## src/rtl/core101_pkg.sv

```systemverilog
// Shared core definitions: fetch FSM state encoding and instruction/PC constants.
package core101_pkg;

  localparam int unsigned INS_WIDTH = 32;
  localparam int unsigned PC_STEP   = 4;

  typedef enum logic [1:0] {
    ST_IDLE = 2'd0,
    ST_WAIT = 2'd1,
    ST_DROP = 2'd2
  } fetch_state_e;

endpackage

```

## src/rtl/ins_buffer.sv

```systemverilog
// First-word-fall-through instruction buffer with synchronous flush.
module ins_buffer #(
  parameter  int unsigned WIDTH = 64,
  parameter  int unsigned DEPTH = 2,
  localparam int unsigned PTR_W = (DEPTH > 1) ? $clog2(DEPTH) : 1,
  localparam int unsigned CNT_W = $clog2(DEPTH + 1)
) (
  input  logic             clk,
  input  logic             rst_n,
  input  logic             flush,
  input  logic             push,
  input  logic [WIDTH-1:0] push_data,
  input  logic             pop,
  output logic             valid,
  output logic [WIDTH-1:0] head,
  output logic [CNT_W-1:0] count
);

  logic [WIDTH-1:0] mem [DEPTH];
  logic [PTR_W-1:0] wr_ptr;
  logic [PTR_W-1:0] rd_ptr;
  logic             do_push;
  logic             do_pop;

  function automatic logic [PTR_W-1:0] bump(input logic [PTR_W-1:0] p);
    return (p == PTR_W'(DEPTH - 1)) ? '0 : p + 1'b1;
  endfunction

  assign valid   = (count != '0);
  // Flush wins over both a same-cycle push and pop.
  assign do_push = push && !flush;
  assign do_pop  = pop && valid && !flush;

  always_ff @(posedge clk or negedge rst_n) begin
    if (!rst_n) begin
      wr_ptr <= '0;
      rd_ptr <= '0;
      count  <= '0;
    end else if (flush) begin
      wr_ptr <= '0;
      rd_ptr <= '0;
      count  <= '0;
    end else begin
      if (do_push) wr_ptr <= bump(wr_ptr);
      if (do_pop)  rd_ptr <= bump(rd_ptr);
      count <= count + CNT_W'(do_push) - CNT_W'(do_pop);
    end
  end

  always_ff @(posedge clk) begin
    if (do_push) mem[wr_ptr] <= push_data;
  end

  assign head = valid ? mem[rd_ptr] : '0;

endmodule

```

## src/rtl/fetch_unit.sv

```systemverilog
// Instruction fetch: single-outstanding memory requests feeding a FWFT buffer to decode.
module fetch_unit
  import core101_pkg::*;
#(
  parameter int unsigned XLEN         = 32,
  parameter logic [31:0] RESET_VECTOR = 32'h0000_0000,
  parameter int unsigned BUF_DEPTH    = 2
) (
  input  logic                 fetch_unit_clock_in,
  input  logic                 fetch_unit_reset_in,
  output logic                 fetch_unit_mem_req_out,
  output logic [XLEN-1:0]      fetch_unit_mem_addr_out,
  input  logic                 fetch_unit_mem_ack_in,
  input  logic [INS_WIDTH-1:0] fetch_unit_mem_data_in,
  input  logic                 fetch_unit_redirect_in,
  input  logic [XLEN-1:0]      fetch_unit_redirect_pc_in,
  output logic                 fetch_unit_ins_valid_out,
  input  logic                 fetch_unit_ins_ready_in,
  output logic [INS_WIDTH-1:0] fetch_unit_ins_data_out,
  output logic [XLEN-1:0]      fetch_unit_ins_pc_out
);

  localparam int unsigned     ENTRY_W = XLEN + INS_WIDTH;
  localparam int unsigned     CNT_W   = $clog2(BUF_DEPTH + 1);
  localparam logic [XLEN-1:0] RV      = XLEN'(RESET_VECTOR);

  fetch_state_e      state;
  logic [XLEN-1:0]   pc;
  logic              run;
  logic [CNT_W-1:0]  count;
  logic [ENTRY_W-1:0] head;
  logic              pop_eff;
  logic              push;
  logic              fills_up;
  logic [XLEN-1:0]   target;

  assign target   = fetch_unit_redirect_pc_in & ~XLEN'(3);
  assign pop_eff  = fetch_unit_ins_valid_out && fetch_unit_ins_ready_in;
  assign push     = (state == ST_WAIT) && fetch_unit_mem_ack_in && !fetch_unit_redirect_in;
  // Occupancy after this push/pop would reach BUF_DEPTH, leaving no slot to reserve.
  assign fills_up = (count == CNT_W'(BUF_DEPTH - 1)) && !pop_eff;

  // run holds the FSM in IDLE for one edge after reset release, so the
  // first request rises on the second edge and stray acks are ignored.
  always_ff @(posedge fetch_unit_clock_in or negedge fetch_unit_reset_in) begin
    if (!fetch_unit_reset_in) begin
      state <= ST_IDLE;
      pc    <= RV;
      run   <= 1'b0;
    end else begin
      run <= 1'b1;
      case (state)
        ST_IDLE: begin
          if (fetch_unit_redirect_in) pc <= target;
          else if (run && (count < CNT_W'(BUF_DEPTH))) state <= ST_WAIT;
        end
        ST_WAIT: begin
          if (fetch_unit_redirect_in) begin
            pc    <= target;
            state <= fetch_unit_mem_ack_in ? ST_IDLE : ST_DROP;
          end else if (fetch_unit_mem_ack_in) begin
            pc <= pc + XLEN'(PC_STEP);
            if (fills_up) state <= ST_IDLE;
          end
        end
        ST_DROP: begin
          if (fetch_unit_redirect_in) pc <= target;
          if (fetch_unit_mem_ack_in) state <= ST_IDLE;
        end
        default: state <= ST_IDLE;
      endcase
    end
  end

  assign fetch_unit_mem_req_out  = (state == ST_WAIT);
  assign fetch_unit_mem_addr_out = pc;

  ins_buffer #(
    .WIDTH (ENTRY_W),
    .DEPTH (BUF_DEPTH)
  ) u_buf (
    .clk       (fetch_unit_clock_in),
    .rst_n     (fetch_unit_reset_in),
    .flush     (fetch_unit_redirect_in),
    .push      (push),
    .push_data ({pc, fetch_unit_mem_data_in}),
    .pop       (fetch_unit_ins_ready_in),
    .valid     (fetch_unit_ins_valid_out),
    .head      (head),
    .count     (count)
  );

  assign fetch_unit_ins_pc_out   = head[ENTRY_W-1:INS_WIDTH];
  assign fetch_unit_ins_data_out = head[INS_WIDTH-1:0];

endmodule

```

## config.mk

```make
export PLATFORM = ihp-sg13g2
export DESIGN_NAME = fetch_unit
export DESIGN_NICKNAME = d
export VERILOG_FILES = /design/src/rtl/core101_pkg.sv /design/src/rtl/ins_buffer.sv /design/src/rtl/fetch_unit.sv
export SDC_FILE = /design/constraint.sdc
export NUM_CORES = 1
export LEC_CHECK = 0
export BUFFER_PORTS_ARGS = -buffer_cell sg13g2_buf_1
export CAP_MARGIN = 20
export CORE_MARGIN = 20
export CORE_UTILIZATION = 39
export CTS_BUF_LIST = sg13g2_buf_8
export CTS_CLUSTER_SIZE = 8
export DETAILED_ROUTE_END_ITERATION = 16
export GPL_ROUTABILITY_DRIVEN = 0
export HOLD_SLACK_MARGIN = 0.15
export PLACE_DENSITY_LB_ADDON = 0.25
export SYNTH_ARGS = -nofsm -noshare
export SYNTH_HDL_FRONTEND = slang
export SYNTH_HIERARCHICAL = 1
export SYNTH_SLANG_ARGS = --single-unit
```

## constraint.sdc

```tcl
create_clock -name fetch_unit_clock_in -period 3.6 [get_ports fetch_unit_clock_in]
set_clock_uncertainty 0.05 [all_clocks]
set_input_delay 0.18 -clock fetch_unit_clock_in [delete_from_list [all_inputs] [get_ports fetch_unit_clock_in]]
set_output_delay 0.18 -clock fetch_unit_clock_in [all_outputs]
set_load 0.1 [all_outputs]
```

# Word-level counts from Yosys, hierarchy flattened
# Memory sizes are Yosys's and may differ from the RTL's.
# Index checks and enable logic that the tools add are counted.
# totals
ff_bits	39
latch_bits	0
mem_bits_rw	128
romBits	0
in_bits	69
n_memories	1
# classes
addsub	5
multipliers	0
div_mod_pow	0
magnitude_cmp	1
n_eq_ne	9
shifts	0
muxes	22
bitwise	0
reduce_logical	17
# memory_table
name	words	width	rd	rd_ports_with_merged_regs	write_ports	line	rtl
u_buf.mem	2	64	1	0	1	ins_buffer.sv:19	logic [WIDTH-1:0] mem [DEPTH];
# op_table
operator	count
$mux W32	3
$mux W64	1
$pmux W32 S2	1
$add A32 B3 Y32 const B	1
$mux W2	8
$mux W1	8
$reduce_bool A2 Y1	4
$logic_and A1 B1 Y1	7
$ne A2 B2 Y1 const B	3
$ne A3 B1 Y1 const B	2
$pmux W2 S3	1
$reduce_and A5 Y1	1
$eq A2 B1 Y1 const B	2
$reduce_and A3 Y1	1
$add A1 B1 Y1 const B	2
$add A2 B1 Y2	1
$eq A2 B2 Y1 const B	1
$logic_not A1 Y1	2
$logic_not A2 Y1	1
$lt A2 B2 Y1 const B	1
$ne A2 B1 Y1 const B	1
$reduce_or A2 Y1	1
$sub A2 B1 Y2	1

# Depth between registers and ports, before layout
# Gate-level depths: netlist of the first run.
# depth
depth_word	8
mapped_depth	9
depth_no_buf	6

# By module
# Netlist of the first run, hierarchy kept.
# by_module_without_submodules
mod	n_inst	cells_per_inst	area_per_inst_um2
ins_buffer	1	512	11410.8
fetch_unit	1	268	3873.4

# Least setup slack after synthesis of the first run
# OpenSTA, ideal clock, no wires.
# synth_path
path_kind	flip-flop to flip-flop
from	reg state[0]
to	mem u_buf.mem[0][34]
setup_ps	128
arrival_ps	1617
t_required_ps	3422
setup_slack_ps	1804
path_stages_with_launch	10
path_buffers	3
path_cell_list	dfrbpq_1 -> buf_2 -> nor2b_2 -> nand2_2 -> inv_2 -> nor2b_2 -> nor2b_2 -> buf_16 -> buf_16 -> mux2_2
# synth_between
elab_chain_cells	6
# synth_lines
item	line	rtl
from (decl)	fetch_unit.sv:27	fetch_state_e state;
from (signal assigned)	fetch_unit.sv:60	state <= fetch_unit_mem_ack_in ? ST_IDLE : ST_DROP;
$eq A2 B1 Y1	-	
named net fetch_unit_mem_req_out	fetch_unit.sv:11	output logic fetch_unit_mem_req_out,
$logic_and A1 B1 Y1 (2 in series)	fetch_unit.sv:39	assign push = (state == ST_WAIT) && fetch_unit_mem_ack_in && !fetch_unit_redirect_in;
named net push	fetch_unit.sv:33	logic push;
$logic_and A1 B1 Y1	ins_buffer.sv:31	assign do_push = push && !flush;
$mux W1	ins_buffer.sv:51	if (do_push) mem[wr_ptr] <= push_data;
$mux W1 (not written as such)	ins_buffer.sv:51	
to (decl)	ins_buffer.sv:19	
# The timed path passes the listed nets, and every way through them passes these cells.

# Final worst setup path of the first run
# layout_path
from	in fetch_unit_mem_ack_in
to	mem u_buf.mem[0][7]
# layout_between
elab_chain_cells	5
# layout_lines
item	line	rtl
from (decl)	fetch_unit.sv:13	input logic fetch_unit_mem_ack_in,
$logic_and A1 B1 Y1 (2 in series)	fetch_unit.sv:39	
named net push	fetch_unit.sv:33	
$logic_and A1 B1 Y1	ins_buffer.sv:31	
$mux W1	ins_buffer.sv:51	
$mux W1 (not written as such)	ins_buffer.sv:51	
# The timed path passes the listed nets, and every way through them passes these cells.

==> impl_metrics.toml, run 1 <==
[run_status]
status = "finished with violations"
violations = "fanout limit"

[setup_path]
path_max_fanout = 8
crit_path_top_delay_cell = "dlygate4sd3_1"
start_kind = "input pin"
critPathTopFamily = "buffers and inverters"
cp_cell_sequence = "dlygate4sd3_1 > buf_1 > nor2b_1 > nand2_2 > inv_2 > nor2b_2 > nor2b_2 > buf_1 > buf_1 > buf_1 > mux2_2"
cp_num_buf_inv = 6
crit_top_cell = "buf_1"
cp.arrival_ns = 2.45
cp.required_ns = 3.73
crit_path_max_incr_delay_ns = 0.34
path_class = "input pin to flop"
cp-end-kind = "flop"

[global_routing]
gr-usage-metal2_pct = 18.1
gr-max-usage-layer = "Metal2"
metal4_usage_pct = 0.0991
grt_max_degree = 17
overflow = 0
grt_pass1_vias = 7220
antenna_found_initial = 0
metal3_usage_pct = 12.4
grt_pass1_wl_um = 49700
grt.total_usage_pct = 7.49

[floorplan]
io_pins = 167
well_tap_count = 0
rows = 51
start_util_pct = 40.1
dieArea_mm2 = 0.0566
coreArea_mm2 = 0.0381
fp.dieH_um = 238
die_width_um = 238

[sta]
slew_violations = 0
rsz0062_at_grt = "false"
relSlewSlack_pct = 81.4
fin_crit_sh_pct = 64.5
setup_viol = 0
holdWs_ns = 0.265
finalWorstPathRequiredPeriod_ns = 2.32
drv_fanout = 1
fmax_ghz = 0.431
tightestPinTransition_ns = 0.466
tns_ns = 0
finalHoldViolCount = 0

[cts]
clk_latency_ns = 0.30
cts-resized-gates = 0
htree_levels = 5
cts_buffers = 49
cts_buffer_depth = 3
clock_sinks = 165
clk_pin_slew_ns = 0.03
root_buffer = "buf_8"
cts_tree = "built"
cts_setup_buffers = 0
hold_buffers = 66

[power]
clockPowerShare_pct = 28.6
switching_share_pct = 21.8
p_per_area_mw_per_mm2 = 281
switchingPower_mw = 1.19
p_seq_share_pct = 56.6
irDropWorstVdd_mv = 9.96
p_comb_share_pct = 14.8
cellLeakagePower_nw = 1280
p_int_mw = 4.27

[route]
first_iter_violations = 322
drt-total-wl_um = 31600
vias = 6741
wl_per_cell_um = 26.0
dr.pass1.iters = 4
route.detailed.drc = 0
ant_nets = 0
viasPerCell = 5.53

[synthesis]
synth_most_common_cell = "dfrbpq_1"
ys_top_cells_by_area = "dfrbpq_1 53%, mux2_1 8.5%, mux2_2 7.6%"
yosys-top-cells-count = "165 x dfrbpq_1, 95 x a21oi_1, 79 x nand2_1, 72 x mux2_1, 68 x nand2b_1"
synth_top_area_share_pct = 52.9
yosysWarnings = 4
synth_cell_types = 42
ys.flop_type = "dfrbpq_1"
synth_seq_area_share_pct = 52.9
ys_seq_elements = 165
postSynthCellCount = 780
syn_area_mm2 = 0.0153
synth_largest_area_cell = "dfrbpq_1"
syn_avg_cell_area_um2 = 19.6

[final_layout]
nFillCells = 2157
final_nets = 1285
final_cell_area_mm2 = 0.0194
area_growth_pct = 27.2
diodes = 0
drive_gt1_share_pct = 10.0

[place]
dp_hpwl_um = 23500
place_area_mm2 = 0.0172
io_buffers = 162

[job]
drv_cap = 0

[hold_path]
min_path_type = "flop to flop"
area by class of cell:
type                            instances  area, um2  share of cell area (%)
Clock buffer                           49       1160                    5.94
Tie cell                              135        980                    5.04
Inverter                               17       94.3                   0.485
Multi-Input combinational cell        540       6270                    32.3
Sequential cell                       165       8080                    41.6
Timing Repair Buffer                  308       2830                    14.6
Clock inverter                          5       27.2                   0.140
placed cells by master, fill, tap and decap left out, types with 2 or more instances in the layout:
cell type,instances
a22oi_1,9
mux2_2,58
mux2_1,72
nor4_1,4
buf_8,49
nand3b_1,2
or2_1,4
nand2b_1,68
nor4_2,5
nand4_1,13
inv_1,21
and4_1,6
a21oi_1,95
tielo,6
tiehi,129
a221oi_1,8
a21o_1,2
nor3_1,8
buf_1,242
nor2b_2,3
nand2_1,79
o21ai_1,31
dfrbpq_1,165
nand3_1,19
nor2b_1,6
or3_1,2
and3_1,4
nor2_1,24
dlygate4sd3_1,66
and2_1,9
metrics by stage:
stage / util, % / instances / worst slack (ns) / total power, mW
6_report: 51.0 / 1219 / 1.28 / 5.46
5_1_grt: 51.0 / 1219 / 1.17 / 5.68
4_1_cts: 51.0 / 1219 / 1.30 / 5.50
3_5_place_dp: 45.1 / 1099 / 1.32 / 3.88
3_3_place_gp: 45.1 / 1099 / 1.37 / 3.86
2_1_floorplan: - / 912 / 1.80 / 3.69
worst paths after layout:
| path | from | cells after the start | slack, ns | endpoint |
|---|---|---|---|---|
| worst max-delay path | fetch_unit_mem_ack_in | 11 | 1.28 | u_buf/mem[0][7]$_DFFE_PP_ |
| worst min-delay path | u_buf/mem[1][39]$_DFFE_PP_ | 1 | 0.27 | u_buf/mem[1][39]$_DFFE_PP_ |
| worst max register to register | state[1]$_DFFE_PN0P_ | 9 | 1.46 | u_buf/mem[0][7]$_DFFE_PP_ |
| worst min register to register | u_buf/mem[1][39]$_DFFE_PP_ | 1 | 0.27 | u_buf/mem[1][39]$_DFFE_PP_ |
| max in group asynchronous | fetch_unit_reset_in | 5 | 2.23 | fetch_unit_mem_addr_out[2]$_DFFE_PN0P_ |
| min in group asynchronous | fetch_unit_reset_in | 2 | 0.41 | fetch_unit_mem_addr_out[26]$_DFFE_PN0P_ |
state kept, by name, summed over array words and instances (netlist names):
register / count
u_buf/mem: 128
run: 1
u_buf/wr_ptr: 1
u_buf/rd_ptr: 1
u_buf/count: 2
fetch_unit_mem_addr_out: 30
state: 2
cell families after synthesis:
logic type                count (synthesis)  synth area share (%)
and+or+nand+nor                         263                  15.7
DFF                                     165                  52.9
AOI/OAI and AO/OA                       145                  9.04
muxes                                   130                  16.1
buffers and inverters                    72                  5.92
other                                     3                 0.142
xor gates and xnor gates                  2                 0.190
routing by layer:
metal / vias to the layer above / part of all wire, % / wire length, um
Metal5: - / 0 / 0
Metal4: 0 / 1.8 / 583
Metal3: 96 / 46 / 14700
Metal2: 3045 / 52 / 16400
Metal1: 3600 / - / -
power groups by stage:
stage	clock [mW]	sequential, mW	combinational (mW)
after global routing	1.68	3.13	0.872
final	1.56	3.09	0.807
after floorplan	0	3.23	0.463
after detailed placement	0	3.12	0.759
after global placement	0	3.11	0.749
after CTS	1.60	3.10	0.807
(Power assumes the default switching activity.)
==> run 2, diff against run 1 <==
==> constraint.sdc (replaced) <==
create_clock -name fetch_unit_clock_in -period 1.9 [get_ports fetch_unit_clock_in]
set_clock_uncertainty 0.05 [all_clocks]
set_input_delay 0.095 -clock fetch_unit_clock_in [delete_from_list [all_inputs] [get_ports fetch_unit_clock_in]]
set_output_delay 0.095 -clock fetch_unit_clock_in [all_outputs]
set_load 0.1 [all_outputs]
==> impl_metrics.toml, run 2 (synthesis results as in run 1) <==
[sta]
tightestPinTransition_ns = 0.470
setup_viol = 0
finalHoldViolCount = 0
rsz0062_at_grt = "false"
holdWs_ns = 0.264
slew_violations = 0
finalWorstPathRequiredPeriod_ns = 1.76
fin_crit_sh_pct = 92.4
relSlewSlack_pct = 81.3
fmax_ghz = 0.570
tns_ns = 0
drv_fanout = 1

[cts]
root_buffer = "buf_8"
clk_pin_slew_ns = 0.02
cts_tree = "built"
htree_levels = 5
cts_buffers = 49
cts_setup_buffers = 0
cts_buffer_depth = 3
clock_sinks = 165
clk_latency_ns = 0.31

[setup_path]
ff2ff_path_depth = 5
r2r-start = "fetch_unit_mem_addr_out[11]$_DFFE_PN0P_"
worstReg2RegEnd = "fetch_unit_mem_addr_out[27]$_DFFE_PN0P_"
cp_cell_sequence = "dlygate4sd3_1 > buf_1 > nor2b_1 > nand2_2 > inv_2 > nor2b_2 > nor2b_2 > buf_8 > buf_2 > mux2_2"
crit_path_max_incr_delay_ns = 0.34
crit_start = "fetch_unit_mem_ack_in"
cp_num_buf_inv = 5
path_depth = 10
cp.arrival_ns = 1.89
cp.required_ns = 2.03
critPathTopFamily = "buffers and inverters"
path_class = "input pin to flop"
path_max_fanout = 8
r2r_slack_ns = 0.21
cp-end-kind = "flop"
crit_top_cell = "nor2b_2"
crit_path_top_delay_cell = "dlygate4sd3_1"
start_kind = "input pin"
endpoint = "u_buf/mem[0][25]$_DFFE_PP_"

[floorplan]
coreArea_mm2 = 0.0381
start_util_pct = 40.1
io_pins = 167
rows = 51
dieArea_mm2 = 0.0566
die_width_um = 238
fp.dieH_um = 238
well_tap_count = 0

[power]
p_per_area_mw_per_mm2 = 520
cellLeakagePower_nw = 1270
irDropWorstVdd_mv = 10.4

[route]
dr.pass1.iters = 4
first_iter_violations = 292
route.detailed.drc = 0
wl_per_cell_um = 26.0
drt-total-wl_um = 32100
viasPerCell = 5.36
vias = 6622
ant_nets = 0

[final_layout]
diodes = 0
largest_register_ffs = 128
layout_commonest_cell = "buf_1"
drive_gt1_share_pct = 14.0
final_cell_mix = "205 x buf_1, 165 x dfrbpq_1, 129 x tiehi"
area_growth_pct = 30.6
final_nets = 1301
regMostFlops = "u_buf/mem"

[global_routing]
overflow = 0
grt_pass1_vias = 7233
grt_max_degree = 17
grt_pass1_wl_um = 49900
grt.total_usage_pct = 7.54
antenna_found_initial = 0

[job]
drv_cap = 0

[run_status]
status = "finished with violations"
violations = "fanout limit"

[place]
dp_hpwl_um = 24300
io_buffers = 162

[hold_path]
min_path_type = "flop to flop"
hold_path.startpoint = "u_buf/mem[1][24]$_DFFE_PP_"
[run 2: final cells by class]
class	instances	area, um2
Inverter	17	94.3
Timing Repair Buffer	324	3340
Tie cell	135	980
Multi-Input combinational cell	540	6270
Fill cell	2102	18200
Clock inverter	5	27.2
Clock buffer	49	1160
Sequential cell	165	8080
[run 2: power breakdown]
part / internal, mW / total [mW] / switching, mW
logic: 0.670 / 1.56 / 0.888
registers: 5.56 / 5.86 / 0.299
clock network: 1.89 / 2.95 / 1.06
total: 8.12 / 10.4 / 2.24
[run 2: per-stage QoR]
| step | instance area [um2] | setup WS, ns | util, % | instances | total power, mW |
|---|---|---|---|---|---|
| 6_report | 20000 | 0.144 | 52.3 | 1235 | 10.4 |
| 2_1_floorplan | 16200 | 0.104 | - | 912 | 6.99 |
| 5_1_grt | 20000 | 0.0439 | 52.3 | 1235 | 10.8 |
| 3_5_place_dp | 17700 | 0.160 | 46.3 | 1113 | 7.37 |
| 4_1_cts | 20000 | 0.135 | 52.3 | 1235 | 10.4 |
| 3_3_place_gp | 17700 | 0.218 | 46.3 | 1113 | 7.34 |
[run 2: worst min-delay path by stage]
stage | to | slack [ns] | cells after the start
floorplan | state[1]$_DFFE_PN0P_ | 0.10 | 1
global placement | fetch_unit_mem_addr_out[31]$_DFFE_PN0P_ | 0.23 | 3
global route | fetch_unit_mem_addr_out[31]$_DFFE_PN0P_ | 0.26 | 4
finish | u_buf/mem[1][24]$_DFFE_PP_ | 0.26 | 1
CTS | fetch_unit_mem_addr_out[31]$_DFFE_PN0P_ | 0.27 | 4
detailed placement | fetch_unit_mem_addr_out[31]$_DFFE_PN0P_ | 0.22 | 3
[run 2: repair_timing]
| item | in CTS | in global routing |
|---|---|---|
| hold endpoints to repair | 104 | 0 |
| setup endpoints to repair | 0 | 0 |
| resized for setup | 0 | 0 |
| hold buffers | 68 | 0 |
[run 2: routing by layer]
metal | up-vias | track usage (%) | routed length, um
Metal5 | - | 0 | 29
Metal2 | 2927 | 18.1 | 16800
Metal3 | 63 | 12.7 | 14900
Metal1 | 3630 | - | -
Metal4 | 2 | 0 | 369
==> run 3, diff against run 2 <==
--- a/config.mk
+++ b/config.mk
@@ -9,7 +9,7 @@
 export CAP_MARGIN = 20
 export CORE_MARGIN = 20
 export CORE_UTILIZATION = 39
-export CTS_BUF_LIST = sg13g2_buf_8
+export CTS_BUF_LIST = sg13g2_buf_16
 export CTS_CLUSTER_SIZE = 8
 export DETAILED_ROUTE_END_ITERATION = 16
 export GPL_ROUTABILITY_DRIVEN = 0
==> impl_metrics.toml, run 3 (synthesis results as in run 1) <==
[cts]
cts-resized-gates = 0
cts_setup_buffers = 0
root_buffer = "buf_16"
cts_buffers = 49
clk_pin_slew_ns = 0.02
hold_buffers = 67
cts_buffer_depth = 3
htree_levels = 5
clock_sinks = 165
clk_latency_ns = 0.28
cts_tree = "built"

[sta]
tightestPinTransition_ns = 0.461
fin_crit_sh_pct = 93.9
setup_viol = 0
drv_fanout = 1
finalHoldViolCount = 0
fmax_ghz = 0.560
tns_ns = 0
rsz0062_at_grt = "false"
slew_violations = 0
holdWs_ns = 0.263
finalWorstPathRequiredPeriod_ns = 1.78
relSlewSlack_pct = 81.6

[final_layout]
final_cell_mix = "205 x buf_1, 165 x dfrbpq_1, 129 x tiehi"
regMostFlops = "u_buf/mem"
largest_register_ffs = 128
final_nets = 1300
area_growth_pct = 37.4
diodes = 0
multiInputGateArea_mm2 = 0.00627
final_cell_area_mm2 = 0.0210
nFillCells = 2013
seqCellArea_mm2 = 0.00808
layoutNonFillerInstCount = 1234
layout_commonest_cell = "buf_1"
drive_gt1_share_pct = 14.0

[setup_path]
path_max_fanout = 8
cp.arrival_ns = 1.90
cp.required_ns = 2.02
path_class = "input pin to flop"
ff2ff_path_depth = 5
start_kind = "input pin"
cp-end-kind = "flop"

[floorplan]
fp.dieH_um = 238
die_width_um = 238
rows = 51
coreArea_mm2 = 0.0381
well_tap_count = 0
start_util_pct = 40.1
io_pins = 167
dieArea_mm2 = 0.0566

[place]
place_area_mm2 = 0.0177
dp_hpwl_um = 24300
place_inst = 1113
io_buffers = 162

[power]
p_comb_share_pct = 12.4
clockPowerShare_pct = 40.8
p_seq_share_pct = 46.8
p_per_area_mw_per_mm2 = 597
p_int_mw = 9.97
switchingPower_mw = 2.57
switching_share_pct = 20.5
cellLeakagePower_nw = 1240
irDropWorstVdd_mv = 8.52

[job]
drv_cap = 0

[run_status]
status = "finished with violations"
violations = "fanout limit"

[route]
first_iter_violations = 277
dr.pass1.iters = 4
route.detailed.drc = 0
drt-total-wl_um = 32500
viasPerCell = 5.40
ant_nets = 0
vias = 6667
wl_per_cell_um = 26.3

[global_routing]
antenna_found_initial = 0
grt_pass1_vias = 7227
grt_max_degree = 17
grt.total_usage_pct = 7.62
overflow = 0
grt_pass1_wl_um = 50200

[hold_path]
worst_hold_path.num_cells = 1
min_path_type = "flop to flop"
-- run 3: critical path, cell delays in order --
cell and delay, ns:
dlygate4sd3_1 0.34, buf_1 0.14, nor2b_1 0.16, nand2_2 0.14, inv_2 0.11, nor2b_2 0.15, nor2b_2 0.24, buf_8 0.15
buf_2 0.15, mux2_2 0.21
-- run 3: area by class of cell --
type                    count  area share, %
repair buffers            323           15.8
clock buffers              49           10.6
clock inverters             5          0.130
multi-input cells         540           29.9
inverters                  17          0.449
tie cells                 135           4.66
flip-flops and latches    165           38.5
-- run 3: path summary, 6_finish.rpt --
check                      slack [ns]                                    start                                 endpoint
hold / removal                   0.26               u_buf/mem[1][28]$_DFFE_PP_               u_buf/mem[1][28]$_DFFE_PP_
setup / recovery                 0.12                    fetch_unit_mem_ack_in               u_buf/mem[0][25]$_DFFE_PP_
hold reg to reg                  0.26               u_buf/mem[1][28]$_DFFE_PP_               u_buf/mem[1][28]$_DFFE_PP_
setup reg to reg                 0.20  fetch_unit_mem_addr_out[11]$_DFFE_PN0P_  fetch_unit_mem_addr_out[27]$_DFFE_PN0P_
max in group asynchronous        0.86                      fetch_unit_reset_in   fetch_unit_mem_addr_out[2]$_DFFE_PN0P_
min in group asynchronous        0.41                      fetch_unit_reset_in  fetch_unit_mem_addr_out[27]$_DFFE_PN0P_
-- run 3: per-layer routing --
layer	track usage, %	wire, um	vias up
Metal1	-	-	3628
Metal2	18.4	16900	2962
Metal3	12.7	15000	77
Metal4	0	483	0
Metal5	0	0	-
-- run 3: power by group through the flow --
stage                     Combinational [mW]  Clock (mW)  Sequential [mW]
after floorplan                        0.877           0             6.12
after global placement                  1.44           0             5.89
after detailed placement                1.47           0             5.91
after CTS                               1.56        5.18             5.88
after global routing                    1.68        5.34             5.93
final                                   1.56        5.12             5.87
-- run 3: through the flow --
step	util, %	setup WS [ns]	power, mW
after floorplan	-	0.104	6.99
after global placement	46.3	0.218	7.34
after detailed placement	46.3	0.160	7.37
after CTS	55.1	0.125	12.6
after global routing	55.1	0.0240	13.0
final	55.1	0.115	12.5
